File: src/rtl/hazard_scoreboard_unit.sv
// Hazard unit for the 5-stage RISC-V pipeline with a multi-cycle MDU scoreboard.
// Optional perf counters are built only when HAZ_PERF_CNT_EN is defined.
module hazard_scoreboard_unit #(
  parameter int REG_AW  = 5,
  parameter int MDU_LAT = 4,
  parameter int CNT_W   = 32
) (
  input  logic              clk,
  input  logic              reset_n,
  input  logic [REG_AW-1:0] rs_1_d,
  input  logic [REG_AW-1:0] rs_2_d,
  input  logic [REG_AW-1:0] rd_d,
  input  logic              reg_write_d,
  input  logic              mdu_op_d,
  input  logic [REG_AW-1:0] rs_1_exe,
  input  logic [REG_AW-1:0] rs_2_exe,
  input  logic [REG_AW-1:0] rd_exe,
  input  logic              result_src_exe,
  input  logic              pc_src_exe,
  input  logic              mdu_issue_exe,
  input  logic [REG_AW-1:0] rd_m,
  input  logic [REG_AW-1:0] rd_w,
  input  logic              reg_write_m,
  input  logic              reg_write_w,
  output logic              stall_f,
  output logic              stall_d,
  output logic              flush_d,
  output logic              flush_exe,
  output logic [1:0]        ForwardAE,
  output logic [1:0]        ForwardBE,
  output logic              mdu_busy,
  output logic              mdu_done,
  output logic [REG_AW-1:0] mdu_rd_done,
  output logic [CNT_W-1:0]  stall_cycles,
  output logic [CNT_W-1:0]  flush_cycles
);

  localparam int NREG = 1 << REG_AW;
  localparam logic [3:0] CNT_INIT = 4'(MDU_LAT - 1);

  logic [NREG-1:0]   pending_q, pending_d;
  logic              busy_q, busy_d;
  logic [3:0]        cnt_q, cnt_d;
  logic [REG_AW-1:0] mdu_rd_q, mdu_rd_d;

  logic lw_hz, iss_hz, sb_hz, st_hz, haz;

  // Forwarding: one identical selector per EX operand, M has priority over W.
  logic [REG_AW-1:0] rs_exe [2];
  logic [1:0]        fwd    [2];
  assign rs_exe[0] = rs_1_exe;
  assign rs_exe[1] = rs_2_exe;

  generate
    for (genvar gi = 0; gi < 2; gi++) begin : g_fwd
      always_comb begin
        fwd[gi] = 2'b00;
        if (rs_exe[gi] != '0) begin
          if (reg_write_m && (rd_m == rs_exe[gi]))
            fwd[gi] = 2'b10;
          else if (reg_write_w && (rd_w == rs_exe[gi]))
            fwd[gi] = 2'b01;
        end
      end
    end
  endgenerate

  assign ForwardAE = fwd[0];
  assign ForwardBE = fwd[1];

  // pending_q[0] is never set, so x0 operands never hit the scoreboard.
  always_comb begin
    lw_hz  = result_src_exe && (rd_exe != '0) &&
             ((rd_exe == rs_1_d) || (rd_exe == rs_2_d));
    iss_hz = mdu_issue_exe && (rd_exe != '0) &&
             ((rd_exe == rs_1_d) || (rd_exe == rs_2_d) ||
              (reg_write_d && (rd_exe == rd_d)));
    sb_hz  = pending_q[rs_1_d] || pending_q[rs_2_d] ||
             (reg_write_d && pending_q[rd_d]);
    st_hz  = mdu_op_d && (busy_q || mdu_issue_exe);
    haz    = lw_hz || iss_hz || sb_hz || st_hz;
  end

  // A taken branch makes the D instruction wrong-path, so flush beats stall.
  assign stall_f   = reset_n && haz && !pc_src_exe;
  assign stall_d   = stall_f;
  assign flush_d   = reset_n && pc_src_exe;
  assign flush_exe = reset_n && (pc_src_exe || haz);

  // Tracker: a new issue is accepted only when idle; flushes never touch it.
  always_comb begin
    pending_d = pending_q;
    busy_d    = busy_q;
    cnt_d     = cnt_q;
    mdu_rd_d  = mdu_rd_q;
    if (busy_q) begin
      if (cnt_q != 4'd0) begin
        cnt_d = cnt_q - 4'd1;
      end else begin
        busy_d              = 1'b0;
        pending_d[mdu_rd_q] = 1'b0;
      end
    end else if (mdu_issue_exe) begin
      busy_d   = 1'b1;
      cnt_d    = CNT_INIT;
      mdu_rd_d = rd_exe;
      if (rd_exe != '0)
        pending_d[rd_exe] = 1'b1;
    end
  end

  always_ff @(posedge clk or negedge reset_n) begin
    if (!reset_n) begin
      pending_q <= '0;
      busy_q    <= 1'b0;
      cnt_q     <= 4'd0;
      mdu_rd_q  <= '0;
    end else begin
      pending_q <= pending_d;
      busy_q    <= busy_d;
      cnt_q     <= cnt_d;
      mdu_rd_q  <= mdu_rd_d;
    end
  end

  assign mdu_busy    = busy_q;
  assign mdu_done    = busy_q && (cnt_q == 4'd0);
  assign mdu_rd_done = busy_q ? mdu_rd_q : '0;

`ifdef HAZ_PERF_CNT_EN
  logic [CNT_W-1:0] stall_cnt_q, stall_cnt_d;
  logic [CNT_W-1:0] flush_cnt_q, flush_cnt_d;

  // Saturating counters: hold at all-ones instead of wrapping.
  always_comb begin
    stall_cnt_d = stall_cnt_q;
    flush_cnt_d = flush_cnt_q;
    if (stall_d && (stall_cnt_q != '1))
      stall_cnt_d = stall_cnt_q + 1'b1;
    if (flush_d && (flush_cnt_q != '1))
      flush_cnt_d = flush_cnt_q + 1'b1;
  end

  always_ff @(posedge clk or negedge reset_n) begin
    if (!reset_n) begin
      stall_cnt_q <= '0;
      flush_cnt_q <= '0;
    end else begin
      stall_cnt_q <= stall_cnt_d;
      flush_cnt_q <= flush_cnt_d;
    end
  end

  assign stall_cycles = stall_cnt_q;
  assign flush_cycles = flush_cnt_q;
`else
  assign stall_cycles = '0;
  assign flush_cycles = '0;
`endif

endmodule

File: config.mk
export PLATFORM = ihp-sg13g2
export DESIGN_NAME = hazard_scoreboard_unit
export DESIGN_NICKNAME = d
export VERILOG_FILES = /design/src/rtl/hazard_scoreboard_unit.sv
export SDC_FILE = /design/constraint.sdc
export NUM_CORES = 1
export LEC_CHECK = 0
export ABC_AREA = 1
export BUFFER_PORTS_ARGS = -buffer_cell sg13g2_buf_2
export CORE_MARGIN = 25
export CORE_UTILIZATION = 55
export DETAILED_ROUTE_END_ITERATION = 8
export PLACE_DENSITY = 0.82
export SLEW_MARGIN = 20
export SYNTH_ARGS = -nofsm -noshare
export SYNTH_HDL_FRONTEND = slang
export SYNTH_SLANG_ARGS = --single-unit
export TNS_END_PERCENT = 1
File: constraint.sdc
create_clock -name clk -period 1.18 [get_ports clk]
set_input_delay 0.059 -clock clk [delete_from_list [all_inputs] [get_ports clk]]
set_output_delay 0.059 -clock clk [all_outputs]
set_load 0.01 [all_outputs]
File: ihp-sg13g2_excerpts/config.mk
# Some lines of ihp-sg13g2/config.mk
# The design's config.mk overrides what is set with ?=.
export DONT_USE_CELLS += \
sg13g2_lgcp_1 \
sg13g2_sighold \
sg13g2_slgcp_1 \
sg13g2_dfrbp_2
export CORE_MARGIN ?= 17.5
export PLACE_DENSITY ?= 0.65
export MIN_ROUTING_LAYER    ?= Metal2
export MAX_ROUTING_LAYER    ?= Metal5
File: ihp-sg13g2_excerpts/tech.lef
# Some lines of ihp-sg13g2/lef/sg13g2_tech.lef
LAYER Metal2
  TYPE ROUTING ;
  DIRECTION VERTICAL ;
  PITCH 0.48 ;
  WIDTH 0.20 ;
END Metal2
LAYER Metal3
  TYPE ROUTING ;
  DIRECTION HORIZONTAL ;
  PITCH 0.42 ;
  WIDTH 0.20 ;
END Metal3
LAYER Metal4
  TYPE ROUTING ;
  DIRECTION VERTICAL ;
  PITCH 0.48 ;
  WIDTH 0.20 ;
END Metal4
LAYER Metal5
  TYPE ROUTING ;
  DIRECTION HORIZONTAL ;
  PITCH 0.42 ;
  WIDTH 0.20 ;
END Metal5
# Some lines of ihp-sg13g2/lef/sg13g2_stdcell.lef
SITE CoreSite
  CLASS CORE ;
  SIZE 0.48 BY 3.78 ;
END CoreSite
File: ihp-sg13g2_excerpts/setRC.tcl
# Some lines of ihp-sg13g2/setRC.tcl
# Resistance in kohm and capacitance in pF, per um of wire. Final timing uses extracted values instead.
set_layer_rc -layer Metal2 -resistance 2.53519E-03 -capacitance 1.69121E-04
set_layer_rc -layer Metal3 -resistance 1.54329E-03 -capacitance 1.82832E-04
set_layer_rc -layer Metal4 -resistance 6.31424E-04 -capacitance 1.66454E-04
set_layer_rc -layer Metal5 -resistance 6.84051E-04 -capacitance 8.57431E-05
set_wire_rc -signal -resistance 2.07259E-03 -capacitance 1.73072E-04
set_wire_rc -clock -resistance 2.48603E-03 -capacitance 1.44812E-04
File: ihp-sg13g2_excerpts/cells.lib
/* An excerpt, not the whole library; the values are those that the flow read. Cells: for some kinds
   of gate, the type with the most total area after synthesis (run 1). It also covers part of the
   worst setup path after layout (run 1). Delay tables are given for some arcs of that path, cut to
   the rows and columns near its slews and loads. The other tables are samples, cut to their first
   index points. Everything else is left out. */
/* ihp-sg13g2/lib/sg13g2_stdcell_typ_1p20V_25C.lib */
library (sg13g2_stdcell_typ_1p20V_25C) {
  delay_model : table_lookup;
  capacitive_load_unit (1,pf);
  leakage_power_unit : "1pW";
  time_unit : "1ns";
  voltage_unit : "1V";
  nom_temperature : 25;
  nom_voltage : 1.2;
  operating_conditions (sg13g2_stdcell_typ_1p20V_25C) {
    process : 1;
    temperature : 25;
    voltage : 1.2;
  }
  lu_table_template (TIMING_DELAY_7x7ds1) {
    variable_1 : input_net_transition;
    variable_2 : total_output_net_capacitance;
  }
  power_lut_template (passive_POWER_7x1ds1) {
    variable_1 : input_transition_time;
  }
  cell (sg13g2_buf_1) {
    area : 7.2576;
    cell_leakage_power : 110.317;
    pin (X) {
      direction : "output";
      function : "A";
    }
    pin (A) {
      direction : "input";
      capacitance : 0.00226339;
      rise_capacitance : 0.00229273;
      fall_capacitance : 0.00223405;
    }
  }
  cell (sg13g2_buf_2) {
    area : 9.072;
    pin (X) {
      direction : "output";
      function : "A";
      timing () {
        related_pin : "A";
        timing_sense : positive_unate;
        timing_type : combinational;
        cell_fall (TIMING_DELAY_7x7ds1) {
          index_1 ("0.0186, 0.0966, 0.174");
          index_2 ("0.001, 0.0468");
          values ( \
            "0.0610477, 0.122568", \
            "0.0973287, 0.160149", \
            "0.121182, 0.185907" \
          );
        }
      }
    }
    pin (A) {
      direction : "input";
      capacitance : 0.00261926;
      rise_capacitance : 0.002663;
      fall_capacitance : 0.00257552;
    }
  }
  cell (sg13g2_dfrbpq_1) {
    area : 48.9888;
    cell_leakage_power : 510.516;
    pin (Q) {
      direction : "output";
      function : "IQ";
      timing () {
        related_pin : "CLK";
        timing_sense : non_unate;
        timing_type : rising_edge;
        cell_fall (TIMING_DELAY_7x7ds1) {
          index_1 ("0.0186, 0.0966");
          index_2 ("0.001, 0.0234");
          values ( \
            "0.154285, 0.209118", \
            "0.191894, 0.246853" \
          );
        }
      }
    }
    pin (CLK) {
      direction : "input";
      capacitance : 0.00276968;
      rise_capacitance : 0.00296935;
      fall_capacitance : 0.00253673;
      internal_power () {
        rise_power (passive_POWER_7x1ds1) {
          index_1 ("0.0186, 0.0966, 0.174");
          values ( \
            "0.0110468, 0.0106605, 0.0106869" \
          );
        }
      }
    }
    pin (D) {
      direction : "input";
      capacitance : 0.00141962;
      rise_capacitance : 0.00140953;
      fall_capacitance : 0.00142972;
    }
    pin (RESET_B) {
      direction : "input";
      capacitance : 0.00508666;
      rise_capacitance : 0.00509659;
      fall_capacitance : 0.00507838;
    }
    ff (IQ,IQN) {
      clear : "RESET_B'";
      clocked_on : "CLK";
      next_state : "D";
    }
  }
  cell (sg13g2_inv_2) {
    area : 7.2576;
    pin (Y) {
      direction : "output";
      function : "!(A)";
      timing () {
        related_pin : "A";
        timing_sense : negative_unate;
        timing_type : combinational;
        cell_rise (TIMING_DELAY_7x7ds1) {
          index_1 ("0.0186, 0.0966, 0.174");
          index_2 ("0.001, 0.0468, 0.078");
          values ( \
            "0.0178818, 0.0843021, 0.127549", \
            "0.0336635, 0.126716, 0.171697", \
            "0.0413265, 0.160105, 0.210484" \
          );
        }
      }
    }
    pin (A) {
      direction : "input";
      capacitance : 0.00567488;
      rise_capacitance : 0.0057764;
      fall_capacitance : 0.00557335;
    }
  }
  cell (sg13g2_nand2_1) {
    area : 7.2576;
    cell_leakage_power : 81.2456;
    pin (Y) {
      direction : "output";
      function : "!(A*B)";
      timing () {
        related_pin : "A";
        timing_sense : negative_unate;
        timing_type : combinational;
        cell_fall (TIMING_DELAY_7x7ds1) {
          index_1 ("0.0186, 0.0966, 0.174");
          index_2 ("0.001, 0.0234");
          values ( \
            "0.0301493, 0.124142", \
            "0.0529312, 0.165599", \
            "0.0657727, 0.201198" \
          );
        }
      }
      timing () {
        related_pin : "B";
        timing_sense : negative_unate;
        timing_type : combinational;
        cell_fall (TIMING_DELAY_7x7ds1) {
          index_1 ("0.0186, 0.0966, 0.174");
          index_2 ("0.001, 0.0234, 0.039");
          values ( \
            "0.0350609, 0.128175, 0.191859", \
            "0.0596944, 0.16506, 0.229528", \
            "0.0739712, 0.196359, 0.264002" \
          );
        }
      }
    }
    pin (A) {
      direction : "input";
      capacitance : 0.00288593;
      rise_capacitance : 0.00292764;
      fall_capacitance : 0.00284422;
    }
    pin (B) {
      direction : "input";
      capacitance : 0.00297812;
      rise_capacitance : 0.00309603;
      fall_capacitance : 0.0028602;
    }
  }
  cell (sg13g2_nand3_1) {
    area : 9.072;
    pin (Y) {
      direction : "output";
      function : "!(A*B*C)";
      timing () {
        related_pin : "A";
        timing_sense : negative_unate;
        timing_type : combinational;
        cell_rise (TIMING_DELAY_7x7ds1) {
          index_1 ("0.0186, 0.0966");
          index_2 ("0.001, 0.0234");
          values ( \
            "0.0256186, 0.0893872", \
            "0.0492942, 0.132368" \
          );
        }
      }
    }
    pin (A) {
      direction : "input";
      capacitance : 0.00287977;
      rise_capacitance : 0.00291574;
      fall_capacitance : 0.0028438;
    }
    pin (B) {
      direction : "input";
      capacitance : 0.00300949;
      rise_capacitance : 0.00311491;
      fall_capacitance : 0.00290407;
    }
    pin (C) {
      direction : "input";
      capacitance : 0.00297917;
      rise_capacitance : 0.00310025;
      fall_capacitance : 0.00285809;
    }
  }
  cell (sg13g2_nor2_2) {
    area : 10.8864;
    pin (Y) {
      direction : "output";
      function : "!(A+B)";
      timing () {
        related_pin : "B";
        timing_sense : negative_unate;
        timing_type : combinational;
        cell_rise (TIMING_DELAY_7x7ds1) {
          index_1 ("0.0186, 0.0966, 0.174");
          index_2 ("0.001, 0.0234, 0.039");
          values ( \
            "0.0310609, 0.0993172, 0.144975", \
            "0.0515849, 0.133242, 0.179925", \
            "0.062146, 0.161613, 0.212425" \
          );
        }
      }
    }
    pin (A) {
      direction : "input";
      capacitance : 0.00580332;
      rise_capacitance : 0.0057576;
      fall_capacitance : 0.00584904;
    }
    pin (B) {
      direction : "input";
      capacitance : 0.00560432;
      rise_capacitance : 0.00575112;
      fall_capacitance : 0.00545751;
    }
  }
  cell (sg13g2_o21ai_1) {
    area : 9.072;
    cell_leakage_power : 126.64;
    pin (Y) {
      direction : "output";
      function : "!((A1+A2)*B1)";
    }
    pin (A1) {
      direction : "input";
      capacitance : 0.00337155;
      rise_capacitance : 0.00346418;
      fall_capacitance : 0.00327892;
    }
    pin (A2) {
      direction : "input";
      capacitance : 0.0033406;
      rise_capacitance : 0.00352754;
      fall_capacitance : 0.00315366;
    }
    pin (B1) {
      direction : "input";
      capacitance : 0.00320963;
      rise_capacitance : 0.00329962;
      fall_capacitance : 0.00311964;
    }
  }
}
Cells and area after synthesis (run 1), for the excerpt's cell types
Instances and area: dfrbpq_1 (number 42, area of all instances 2057.5 um^2); nand2_1 (number 142, area of all instances 1030.6 um^2); nand3_1 (number 82, area of all instances 743.9 um^2); o21ai_1 (number 66, area of all instances 598.8 um^2); buf_1 (number 68, area of all instances 493.5 um^2); buf_2 (number 8, area of all instances 72.6 um^2); inv_2 (number 6, area of all instances 43.5 um^2); nor2_2 (number 2, area of all instances 21.8 um^2); other types (22) (number 231, area of all instances 2098.7 um^2); all cells (number 647, area of all instances 7160.9 um^2).

Slew, load and delay along the final worst setup path (run 1)
Loads are pin plus wire capacitance. Wire resistance can move a delay away from a plain table lookup.

Path type: register to output. Clock arrival at the launching flip-flop: 0.2287 ns.

Arcs: dfrbpq_1 (arc CLK to Q, edge in and out rise to fall, input wire delay 0.0000 ns, input transition 0.0403 ns, fanout 3, output load 0.0171 pF, arc delay 0.2042 ns, arrival at the output 0.4328 ns); inv_2 (arc A to Y, edge in and out fall to rise, input wire delay 0.0002 ns, input transition 0.0604 ns, fanout 2, output load 0.0170 pF, arc delay 0.0543 ns, arrival at the output 0.4874 ns); nand2_1 (arc A to Y, edge in and out rise to fall, input wire delay 0.0002 ns, input transition 0.0473 ns, fanout 1, output load 0.0036 pF, arc delay 0.0503 ns, arrival at the output 0.5378 ns); nand3_1 (arc A to Y, edge in and out fall to rise, input wire delay 0.0000 ns, input transition 0.0372 ns, fanout 1, output load 0.0033 pF, arc delay 0.0384 ns, arrival at the output 0.5763 ns); nand2_1 (arc A to Y, edge in and out rise to fall, input wire delay 0.0000 ns, input transition 0.0409 ns, fanout 1, output load 0.0101 pF, arc delay 0.0768 ns, arrival at the output 0.6531 ns); nand2_1 (arc A to Y, edge in and out fall to rise, input wire delay 0.0002 ns, input transition 0.0698 ns, fanout 1, output load 0.0045 pF, arc delay 0.0486 ns, arrival at the output 0.7019 ns); nand3_1 (arc A to Y, edge in and out rise to fall, input wire delay 0.0000 ns, input transition 0.0459 ns, fanout 1, output load 0.0042 pF, arc delay 0.0730 ns, arrival at the output 0.7749 ns); nand3_1 (arc A to Y, edge in and out fall to rise, input wire delay 0.0000 ns, input transition 0.0620 ns, fanout 1, output load 0.0092 pF, arc delay 0.0660 ns, arrival at the output 0.8409 ns); nand2_1 (arc B to Y, edge in and out rise to fall, input wire delay 0.0002 ns, input transition 0.0585 ns, fanout 1, output load 0.0063 pF, arc delay 0.0711 ns, arrival at the output 0.9121 ns); nor2_2 (arc B to Y, edge in and out fall to rise, input wire delay 0.0000 ns, input transition 0.0496 ns, fanout 1, output load 0.0073 pF, arc delay 0.0599 ns, arrival at the output 0.9721 ns); nand3_1 (arc A to Y, edge in and out rise to fall, input wire delay 0.0001 ns, input transition 0.0515 ns, fanout 1, output load 0.0084 pF, arc delay 0.1013 ns, arrival at the output 1.0735 ns); nand2_2 (arc A to Y, edge in and out fall to rise, input wire delay 0.0001 ns, input transition 0.0936 ns, fanout 2, output load 0.0099 pF, arc delay 0.0557 ns, arrival at the output 1.1293 ns); nand2_1 (arc A to Y, edge in and out rise to fall, input wire delay 0.0000 ns, input transition 0.0430 ns, fanout 1, output load 0.0039 pF, arc delay 0.0502 ns, arrival at the output 1.1795 ns); buf_2 (arc A to X, edge in and out fall to fall, input wire delay 0.0000 ns, input transition 0.0378 ns, fanout 1, output load 0.0161 pF, arc delay 0.0903 ns, arrival at the output 1.2698 ns).

Data arrival time: 1.2701 ns. Data required time: 1.1210 ns. Slack: -0.1491 ns.

==> metrics.cfg, run 1 <==
[outcome]
status=finished, violations left
violations=negative setup slack

[cts]
clock-sinks=42
hold_buffers=0
h-tree-depth=3
cts_buffer_depth=2
clock-root-buffer=buf_4
cts_tree=done
path_clk_slew_ns=0.04
cts_buffers=9
clk_latency_ns=0.23

[flow_run]
cap_viol_max_count=0

[drt]
via_count=4354
antenna_left=0
vias_per_cell=5.80
dr.pass1.iters=5
wl_per_cell_um=26.1
dr.first_iter.drc_count=341
wl_um=19600
post-route-drc-count=0

[floorplan]
ios=128
die_w_um=164
rows=29
tap_cells=0
start_util=0.577
dieArea_um2=26900
coreArea_um2=12400
die_y_um=164

[layout]
n_fill_cell=684
syn2layout_area_growth_pct=13.7
seqCellArea_um2=2090
multi_input_area_um2=3760
nets=796
fin_area_um2=8140
drive_above_1_share=0.213
fin_util=0.656
fin_cells=751
antennaDiodeCount=0

[yosys]
yosysSeqAreaShare=0.287
syn_inst=647
ys_warn_count=1
ys_ff_latch=42
synth_cell_type_count=30
avgSynthCellArea_um2=11.1
synth.cell_area_um2=7160

[sta]
post-route-min-period_ns=1.33
hold_violations=0
fmax_ghz=0.752
drv_fanout=0
holdWs_ns=0.0351
setup_slack_ns=-0.149
period_share=1.13
relSlewSlack=0.879
fin_skew_ns=0.00535
drv_slew=0
rsz0062_at_grt=true
setup_viol=6
tightest_slew_ns=0.305

[place]
io_buffers=63
placed_area_um2=7790
place_congestion=0.575
dpl_worst_slack_ns=-0.0471
placedCellCount=729
dp_hpwl_um=16700

[global_routing]
antenna_found_initial=0
grt_pass1_vias=4307
grt_pass1_wl_um=29500
grt-ovfl-total=0
grt_util_all_layers=0.0975
grt_max_degree=9

[critical_path]
cp_max_fo=3
worstSetupPathType=register to output port
end_kind=output port
cp_data_required_time_ns=1.12
crit_path_start_kind=register
crit_arrival_ns=1.27

[power_and_ir_drop]
leakagePower_uw=0.302
vdd_drop_max_mv=16.1
powerDensity_nw_per_um2=698

[worst_hold_path]
hp-class=input pin to async pin

kinds of logic (layout without fill, tap and decap cells):
| kind of cell | Yosys count | after routing | synth area share |
|---|---|---|---|
| other | 1 | 64 | 0.00101 |
| xor gates and xnor gates | 18 | 18 | 0.0365 |
| AOI/OAI and AO/OA | 101 | 101 | 0.133 |
| DFF | 42 | 42 | 0.287 |
| buffers and inverters | 181 | 222 | 0.192 |
| and+or+nand+nor | 304 | 304 | 0.350 |
layout by cell type (no fill, tap or decap), types with 9 or more instances in the layout:
master,Yosys,routed
nand2_1,142,135
dfrbpq_1,42,23
buf_4,10,11
buf_1,68,32
inv_1,80,69
o21ai_1,66,66
a22oi_1,14,14
nand2b_1,9,9
nand3_1,82,82
dfrbpq_2,0,19
xnor2_1,13,13
tielo,1,64
inv_2,6,21
nor2_1,26,24
a21oi_1,18,17
nor3_1,16,16
nand2_2,3,10
buf_2,8,79
final timing paths:
kind                                            from  slack [ns]  depth (start not counted)                   endpoint
setup / recovery           pending_q[17]$_DFFE_PN0P_       -0.15                         13                  flush_exe
hold / removal                               reset_n        0.04                          1  pending_q[17]$_DFFE_PN0P_
setup reg to reg                cnt_q[0]$_DFFE_PN0P_       -0.02                          8   pending_q[7]$_DFFE_PN0P_
hold reg to reg                 cnt_q[2]$_DFFE_PN0P_        0.30                          2       cnt_q[2]$_DFFE_PN0P_
max in group asynchronous                    reset_n        0.68                          3   pending_q[8]$_DFFE_PN0P_
min in group clk                           rd_exe[4]        0.04                          3    mdu_rd_q[4]$_DFFE_PN0P_
registers in the layout, indices dropped and copies added (netlist names):
signal,count
pending_q,32
cnt_q,4
mdu_busy,1
mdu_rd_q,5
power breakdown:
part | internal [µW] | switching, µW | total (µW)
clock network | 295 | 320 | 615
logic | 758 | 1320 | 2080
registers | 2640 | 344 | 2990
worst max-delay path, stage by stage (launching register included):
cell	delay, ns
dfrbpq_1	0.20
inv_2	0.05
nand2_1	0.05
nand3_1	0.04
nand2_1	0.08
nand2_1	0.05
nand3_1	0.07
nand3_1	0.07
nand2_1	0.07
nor2_2	0.06
nand3_1	0.10
nand2_2	0.06
nand2_1	0.05
buf_2	0.09
cell usage after synthesis:
| library cell | n | area, µm² |
|---|---|---|
| nand2_1 | 142 | 1030 |
| nand3_1 | 82 | 744 |
| inv_1 | 80 | 435 |
| buf_1 | 68 | 494 |
| o21ai_1 | 66 | 599 |
| dfrbpq_1 | 42 | 2060 |
| nor2_1 | 26 | 189 |
| a21oi_1 | 18 | 163 |
| nor3_1 | 16 | 145 |
| a22oi_1 | 14 | 152 |
| xnor2_1 | 13 | 189 |
| buf_4 | 10 | 145 |
| nand2b_1 | 9 | 81.6 |
| buf_2 | 8 | 72.6 |
| buf_8 | 7 | 165 |
| nor2b_1 | 7 | 63.5 |
| inv_2 | 6 | 43.5 |
| nor4_1 | 6 | 65.3 |
| nand4_1 | 5 | 54.4 |
| xor2_1 | 5 | 72.6 |
| a21o_1 | 3 | 38.1 |
| nand2_2 | 3 | 32.7 |
| inv_4 | 2 | 21.8 |
| nand3b_1 | 2 | 25.4 |
| nor2_2 | 2 | 21.8 |
| and2_1 | 1 | 9.07 |
| nand2b_2 | 1 | 14.5 |
| nor2b_2 | 1 | 12.7 |
| nor3_2 | 1 | 16.3 |
| tielo | 1 | 7.26 |
what timing repair did:
item,4_1_cts,5_1_grt
gates cloned,0,0
gates resized for setup,36,20
pin swaps,4,7
setup buffers,6,1
endpoints found under the setup margin,4,33
area by class of cell:
cell class,instances,share of cell area
clock inverter,6,0.00401
multi-input combinational,423,0.462
inverter,88,0.0662
tie,64,0.0570
clock buffer,9,0.0160
sequential,42,0.257
timing repair buffer,119,0.137
per-stage QoR:
| step | TNS, ns | power [µW] |
|---|---|---|
| 2_1_floorplan | 0 | 4260 |
| 3_3_place_gp | 0 | 4770 |
| 3_5_place_dp | -0.121 | 4850 |
| 4_1_cts | -0.448 | 5560 |
| 5_1_grt | -2.01 | 6050 |
| 6_report | -0.442 | 5680 |
per-layer routing:
| metal | part of all wire | global-route usage | up-vias | wire (µm) |
|---|---|---|---|---|
| Metal1 | - | - | 2195 | - |
| Metal4 | 0.060 | 0.000511 | 2 | 1180 |
| Metal3 | 0.43 | 0.149 | 204 | 8400 |
| Metal5 | 0.00082 | 0 | - | 16 |
| Metal2 | 0.51 | 0.253 | 1953 | 9990 |
No activity file was read; power rests on OpenSTA's default activity.
==> run 2: changes to the inputs <==
Clock period 1.18 ns to 1.66 ns, I/O delays scaled along.
==> metrics.cfg, run 2 (synthesized netlist as in run 1, its figures left out) <==
[outcome]
status=complete, no violations

[drt]
antenna_left=0
wl_um=18900
post-route-drc-count=0
via_count=4310
dr.pass1.iters=5
wl_per_cell_um=25.9
dr.first_iter.drc_count=381
vias_per_cell=5.90

[critical_path]
cp_max_fo=3
end_kind=output port
crit_path_start_kind=register
r2r_slack_ns=0.34
r2r_cells=10
r2r-end=pending_q[12]$_DFFE_PN0P_
crit_arrival_ns=1.36
cp_data_required_time_ns=1.58
cp_slowest_cell=dfrbpq_1
cp_cell_sequence=inv_1 -> nand2_1 -> nand3_1 -> a21oi_1 -> nand2b_1 -> nand3_1 -> nand2_1 -> nor2_1 -> nand3_1 -> nand2_1 -> nor2b_1 -> buf_2
worstSetupPathType=register to output port
cpPeakStageDelay_ns=0.25
worstReg2RegStart=cnt_q[1]$_DFFE_PN0P_

[global_routing]
grt_max_degree=9
grt_pass1_wl_um=28300
antenna_found_initial=0
grt_pass1_vias=4146
grt-ovfl-total=0
grt_util_all_layers=0.0937

[power_and_ir_drop]
p_clk_frac=0.113
power_frac_comb=0.349
leakagePower_uw=0.316
seq_power_share=0.538
p_int_uw=2510
swShare=0.353
vdd_drop_max_mv=7.12
switchingPower_uw=1370
powerDensity_nw_per_um2=502

[cts]
path_clk_slew_ns=0.04
clock-root-buffer=buf_4
clock-sinks=42
cts_buffers=9
cts_resized=0
clk_latency_ns=0.23
hold_buffers=0
h-tree-depth=3
cts_setup_buffers=0
cts_tree=done
cts_buffer_depth=2

[worst_hold_path]
whs_path_depth=3
min_from=rd_exe[4]
hp-class=input pin to register
min_to=mdu_rd_q[4]$_DFFE_PN0P_

[sta]
setup_viol=0
hold_violations=0
period_share=0.869
setup_slack_ns=0.217
rsz0062_at_grt=false
drv_slew=0
fmax_ghz=0.693
tightest_slew_ns=0.277
setup-tns-final_ns=0
relSlewSlack=0.889
post-route-min-period_ns=1.44
fin_skew_ns=0.00423
drv_fanout=0

[layout]
fin_cells=730
layout_common_cells=nand2_1 (142), inv_1 (86), nand3_1 (82), o21ai_1 (66), tielo (64)
n_fill_cell=743
nets=775
antennaDiodeCount=0
drive_above_1_share=0.121
top_regs=pending_q (32), mdu_rd_q (5), cnt_q (4)
largest-register=pending_q
largest_register_ffs=32
fin_area_um2=7730
final_common_cell=nand2_1
syn2layout_area_growth_pct=7.96

[place]
io_buffers=63
place_congestion=0.573
dpl_worst_slack_ns=0.301
placed_area_um2=7570
placedCellCount=715
dp_hpwl_um=16400

[floorplan]
die_w_um=164
die_y_um=164
rows=29
ios=128
start_util=0.577
tap_cells=0
dieArea_um2=26900
coreArea_um2=12400

[flow_run]
cap_viol_max_count=0

run 2: changes by cell type in the layout (fill, tap and decap cells not counted), moves of 3 or more:
cell and change:
inv_1 +17, buf_1 +3, nand2_2 -7, dfrbpq_1 +19, buf_2 -16, nand2_1 +7
inv_2 -15, dfrbpq_2 -19, buf_8 -6
run 2: worst max path at each step:
stage	from	end	slack [ns]	cells past startpoint
after floorplan	mdu_busy$_DFF_PN0_	pending_q[3]$_DFFE_PN0P_	0.53	10
after global placement	rs_2_d[2]	flush_exe	0.33	15
after detailed placement	rs_1_d[2]	stall_d	0.30	13
after CTS	pending_q[27]$_DFFE_PN0P_	stall_d	0.21	12
after global routing	pending_q[27]$_DFFE_PN0P_	stall_d	0.03	12
final	pending_q[27]$_DFFE_PN0P_	stall_d	0.22	12
run 2: layer usage:
| layer | track usage | vias to the layer above | wire [µm] |
|---|---|---|---|
| Metal1 | - | 2157 | - |
| Metal4 | 0.000852 | 13 | 1150 |
| Metal3 | 0.144 | 237 | 8260 |
| Metal2 | 0.239 | 1903 | 9370 |
| Metal5 | 0.00107 | - | 122 |
run 2: worst max-delay path, delay by kind of cell, from the launching register on:
family / cells / cell delay (ns)
simple gates: 9 / 0.61
flops: 1 / 0.25
buf+inv: 2 / 0.19
compound gates: 1 / 0.08
run 2: layout make-up:
cell class / count / area, µm² / area share
Timing Repair Buffer: 98 / 826 / 0.107
Multi-Input combinational cell: 423 / 3720 / 0.481
Tie cell: 64 / 464 / 0.0601
Sequential cell: 42 / 2060 / 0.266
Inverter: 88 / 501 / 0.0648
Clock buffer: 9 / 131 / 0.0169
Clock inverter: 6 / 32.7 / 0.00422
run 2: power by group through the flow:
stage                     combinational, µW  sequential, µW  clock (µW)
after floorplan                        1050            1980           0
after global placement                 1280            2090           0
after detailed placement               1310            2110           0
after CTS                              1320            2090         447
after global routing                   1520            2120         488
final                                  1360            2090         440
run 2: through the flow:
| step | power, µW | util | hold slack, ns |
|---|---|---|---|
| 3_3_place_gp | 3370 | 0.609 | 0.280 |
| 4_1_cts | 3850 | 0.623 | 0.0730 |
| 6_report | 3880 | 0.623 | 0.0838 |
| 2_1_floorplan | 3030 | - | 0.180 |
| 3_5_place_dp | 3420 | 0.609 | 0.293 |
| 5_1_grt | 4130 | 0.623 | 0.0768 |
==> run 3: changes to the inputs <==
Settings changed: ABC_AREA 1 to unset, PLACE_DENSITY 0.82 to 0.83.
==> metrics.cfg, run 3 <==
[sta]
tightest_slew_ns=0.442
setup-tns-final_ns=0
fin_skew_ns=0.00829
hold_violations=0
period_share=0.873
drv_slew=0
holdWs_ns=0.0907
rsz0062_at_grt=false
post-route-min-period_ns=1.45
setup_viol=0
fmax_ghz=0.690
drv_fanout=0
relSlewSlack=0.824

[cts]
cts_tree=done
clock-sinks=42
cts_buffer_depth=2
path_clk_slew_ns=0.05
clock-root-buffer=buf_4
cts_setup_buffers=0
clk_latency_ns=0.23
cts_resized=0
hold_buffers=0
cts_buffers=9
h-tree-depth=3

[place]
dp_hpwl_um=13600
place_congestion=0.573
io_buffers=63

[floorplan]
rows=28
die_w_um=159
coreArea_um2=11500
die_y_um=159
tap_cells=0
dieArea_um2=25300
start_util=0.570
ios=128

[global_routing]
antenna_found_initial=0
grt_max_degree=9
grt_util_all_layers=0.0838
use_metal4=0
use_metal3=0.134
grt_pass1_vias=3323
use_metal2=0.209
grt_busiest_layer=Metal2
grt_pass1_wl_um=24200
grt-ovfl-total=0

[drt]
wl_per_cell_um=30.8
dr.pass1.iters=4
routed-wl-metal3_um=7420
wl_metal2_um=7760
metal4_length_um=828
post-route-drc-count=0
via_count=3287
antenna_left=0
vias_per_cell=6.31
dr.first_iter.drc_count=244
wl_um=16000

[power_and_ir_drop]
leakagePower_uw=0.303
powerDensity_nw_per_um2=585
vdd_drop_max_mv=5.77

[critical_path]
crit_path_start_kind=register
r2r-end=pending_q[2]$_DFFE_PN0P_
end_kind=output port
r2r_slack_ns=0.31
startpoint=pending_q[21]$_DFFE_PN0P_
cp_data_required_time_ns=1.58
worstReg2RegStart=mdu_busy$_DFF_PN0_
r2r_cells=6
crit_path_end=flush_exe
worstSetupPathType=register to output port
cp_max_fo=4
crit_arrival_ns=1.37

[yosys]
yosysTopAreaCell=dfrbpq_1
yosysSeqAreaShare=0.314
synthTopCellsByCount=buf_1 (85), o21ai_1 (51), dfrbpq_1 (42)
ys_warn_count=1
synth.cell_area_um2=6550
synth_top_cell_area_share=0.314
synth_top_flop_cell=dfrbpq_1
synth_cell_type_count=36
synth_most_common_cell=buf_1
syn_inst=451
ys_ff_latch=42
synthTopCellsByArea=dfrbpq_1 (31%), mux4_1 (12%), buf_1 (9.4%)
avgSynthCellArea_um2=14.5

[layout]
layout_common_cells=tielo (64), buf_2 (63), o21ai_1 (51), dfrbpq_1 (42), inv_1 (29)
largest_register_ffs=32
final_common_cell=tielo
drive_above_1_share=0.152
nets=566
antennaDiodeCount=0
largest-register=pending_q
top_regs=pending_q (32), mdu_rd_q (5), cnt_q (4)
syn2layout_area_growth_pct=9.31

[flow_run]
cap_viol_max_count=0

[worst_hold_path]
hp-class=input pin to async pin

[outcome]
status=complete, no violations

-- run 3: kinds of logic (layout without fill, tap and decap cells) --
family,count (synthesis),count (layout),synth area share
DFF,42,42,0.314
and+or+nand+nor,133,133,0.191
xor gates and xnor gates,34,34,0.0753
other,1,64,0.00111
muxes,33,33,0.152
AOI/OAI and AO/OA,89,89,0.127
buffers and inverters,119,126,0.139
-- run 3: how the worst min path moves through the flow --
stage	endpoint	slack (ns)	cells after the start
floorplan	cnt_q[0]$_DFFE_PN0P_	0.18	0
global placement	cnt_q[3]$_DFFE_PN0P_	0.30	1
detailed placement	cnt_q[3]$_DFFE_PN0P_	0.29	1
CTS	pending_q[9]$_DFFE_PN0P_	0.09	1
global route	pending_q[9]$_DFFE_PN0P_	0.08	1
finish	pending_q[9]$_DFFE_PN0P_	0.09	1
-- run 3: stage by stage --
| stage | total power, µW | instance area (µm²) | cells | utilization | setup WS [ns] |
|---|---|---|---|---|---|
| final | 4190 | 7160 | 521 | 0.624 | 0.211 |
| after CTS | 4160 | 7160 | 521 | 0.624 | 0.212 |
| after global routing | 4420 | 7160 | 521 | 0.624 | 0.0644 |
| after detailed placement | 3730 | 7000 | 506 | 0.609 | 0.294 |
| after global placement | 3670 | 7000 | 506 | 0.609 | 0.334 |
| after floorplan | 3350 | 7010 | 514 | - | 0.379 |
-- run 3: worst max-delay path, stage by stage, from the launching register on --
cell and delay (ns):
dfrbpq_1 0.25, mux4_1 0.22, mux2_1 0.12, nand2b_1 0.07, nand3_1 0.13, a221oi_1 0.15, a21oi_1 0.09, buf_2 0.10
-- run 3: final cells by class --
type                            count  area, µm²
Fill cell                         616       4320
Multi-Input combinational cell    289       3580
Sequential cell                    42       2060
Timing Repair Buffer               87        753
Tie cell                           64        464
Inverter                           24        143
Clock buffer                        9        131
Clock inverter                      6       32.7
-- run 3: where the power goes --
group | switching, µW | internal, µW
clock | 235 | 210
sequential | 364 | 1980
combinational | 723 | 679
-- run 3: per-layer routing --
metal | vias up | share of wire
Metal5 | - | 0.0021
Metal4 | 2 | 0.052
Metal3 | 148 | 0.46
Metal2 | 1523 | 0.48
Metal1 | 1614 | -
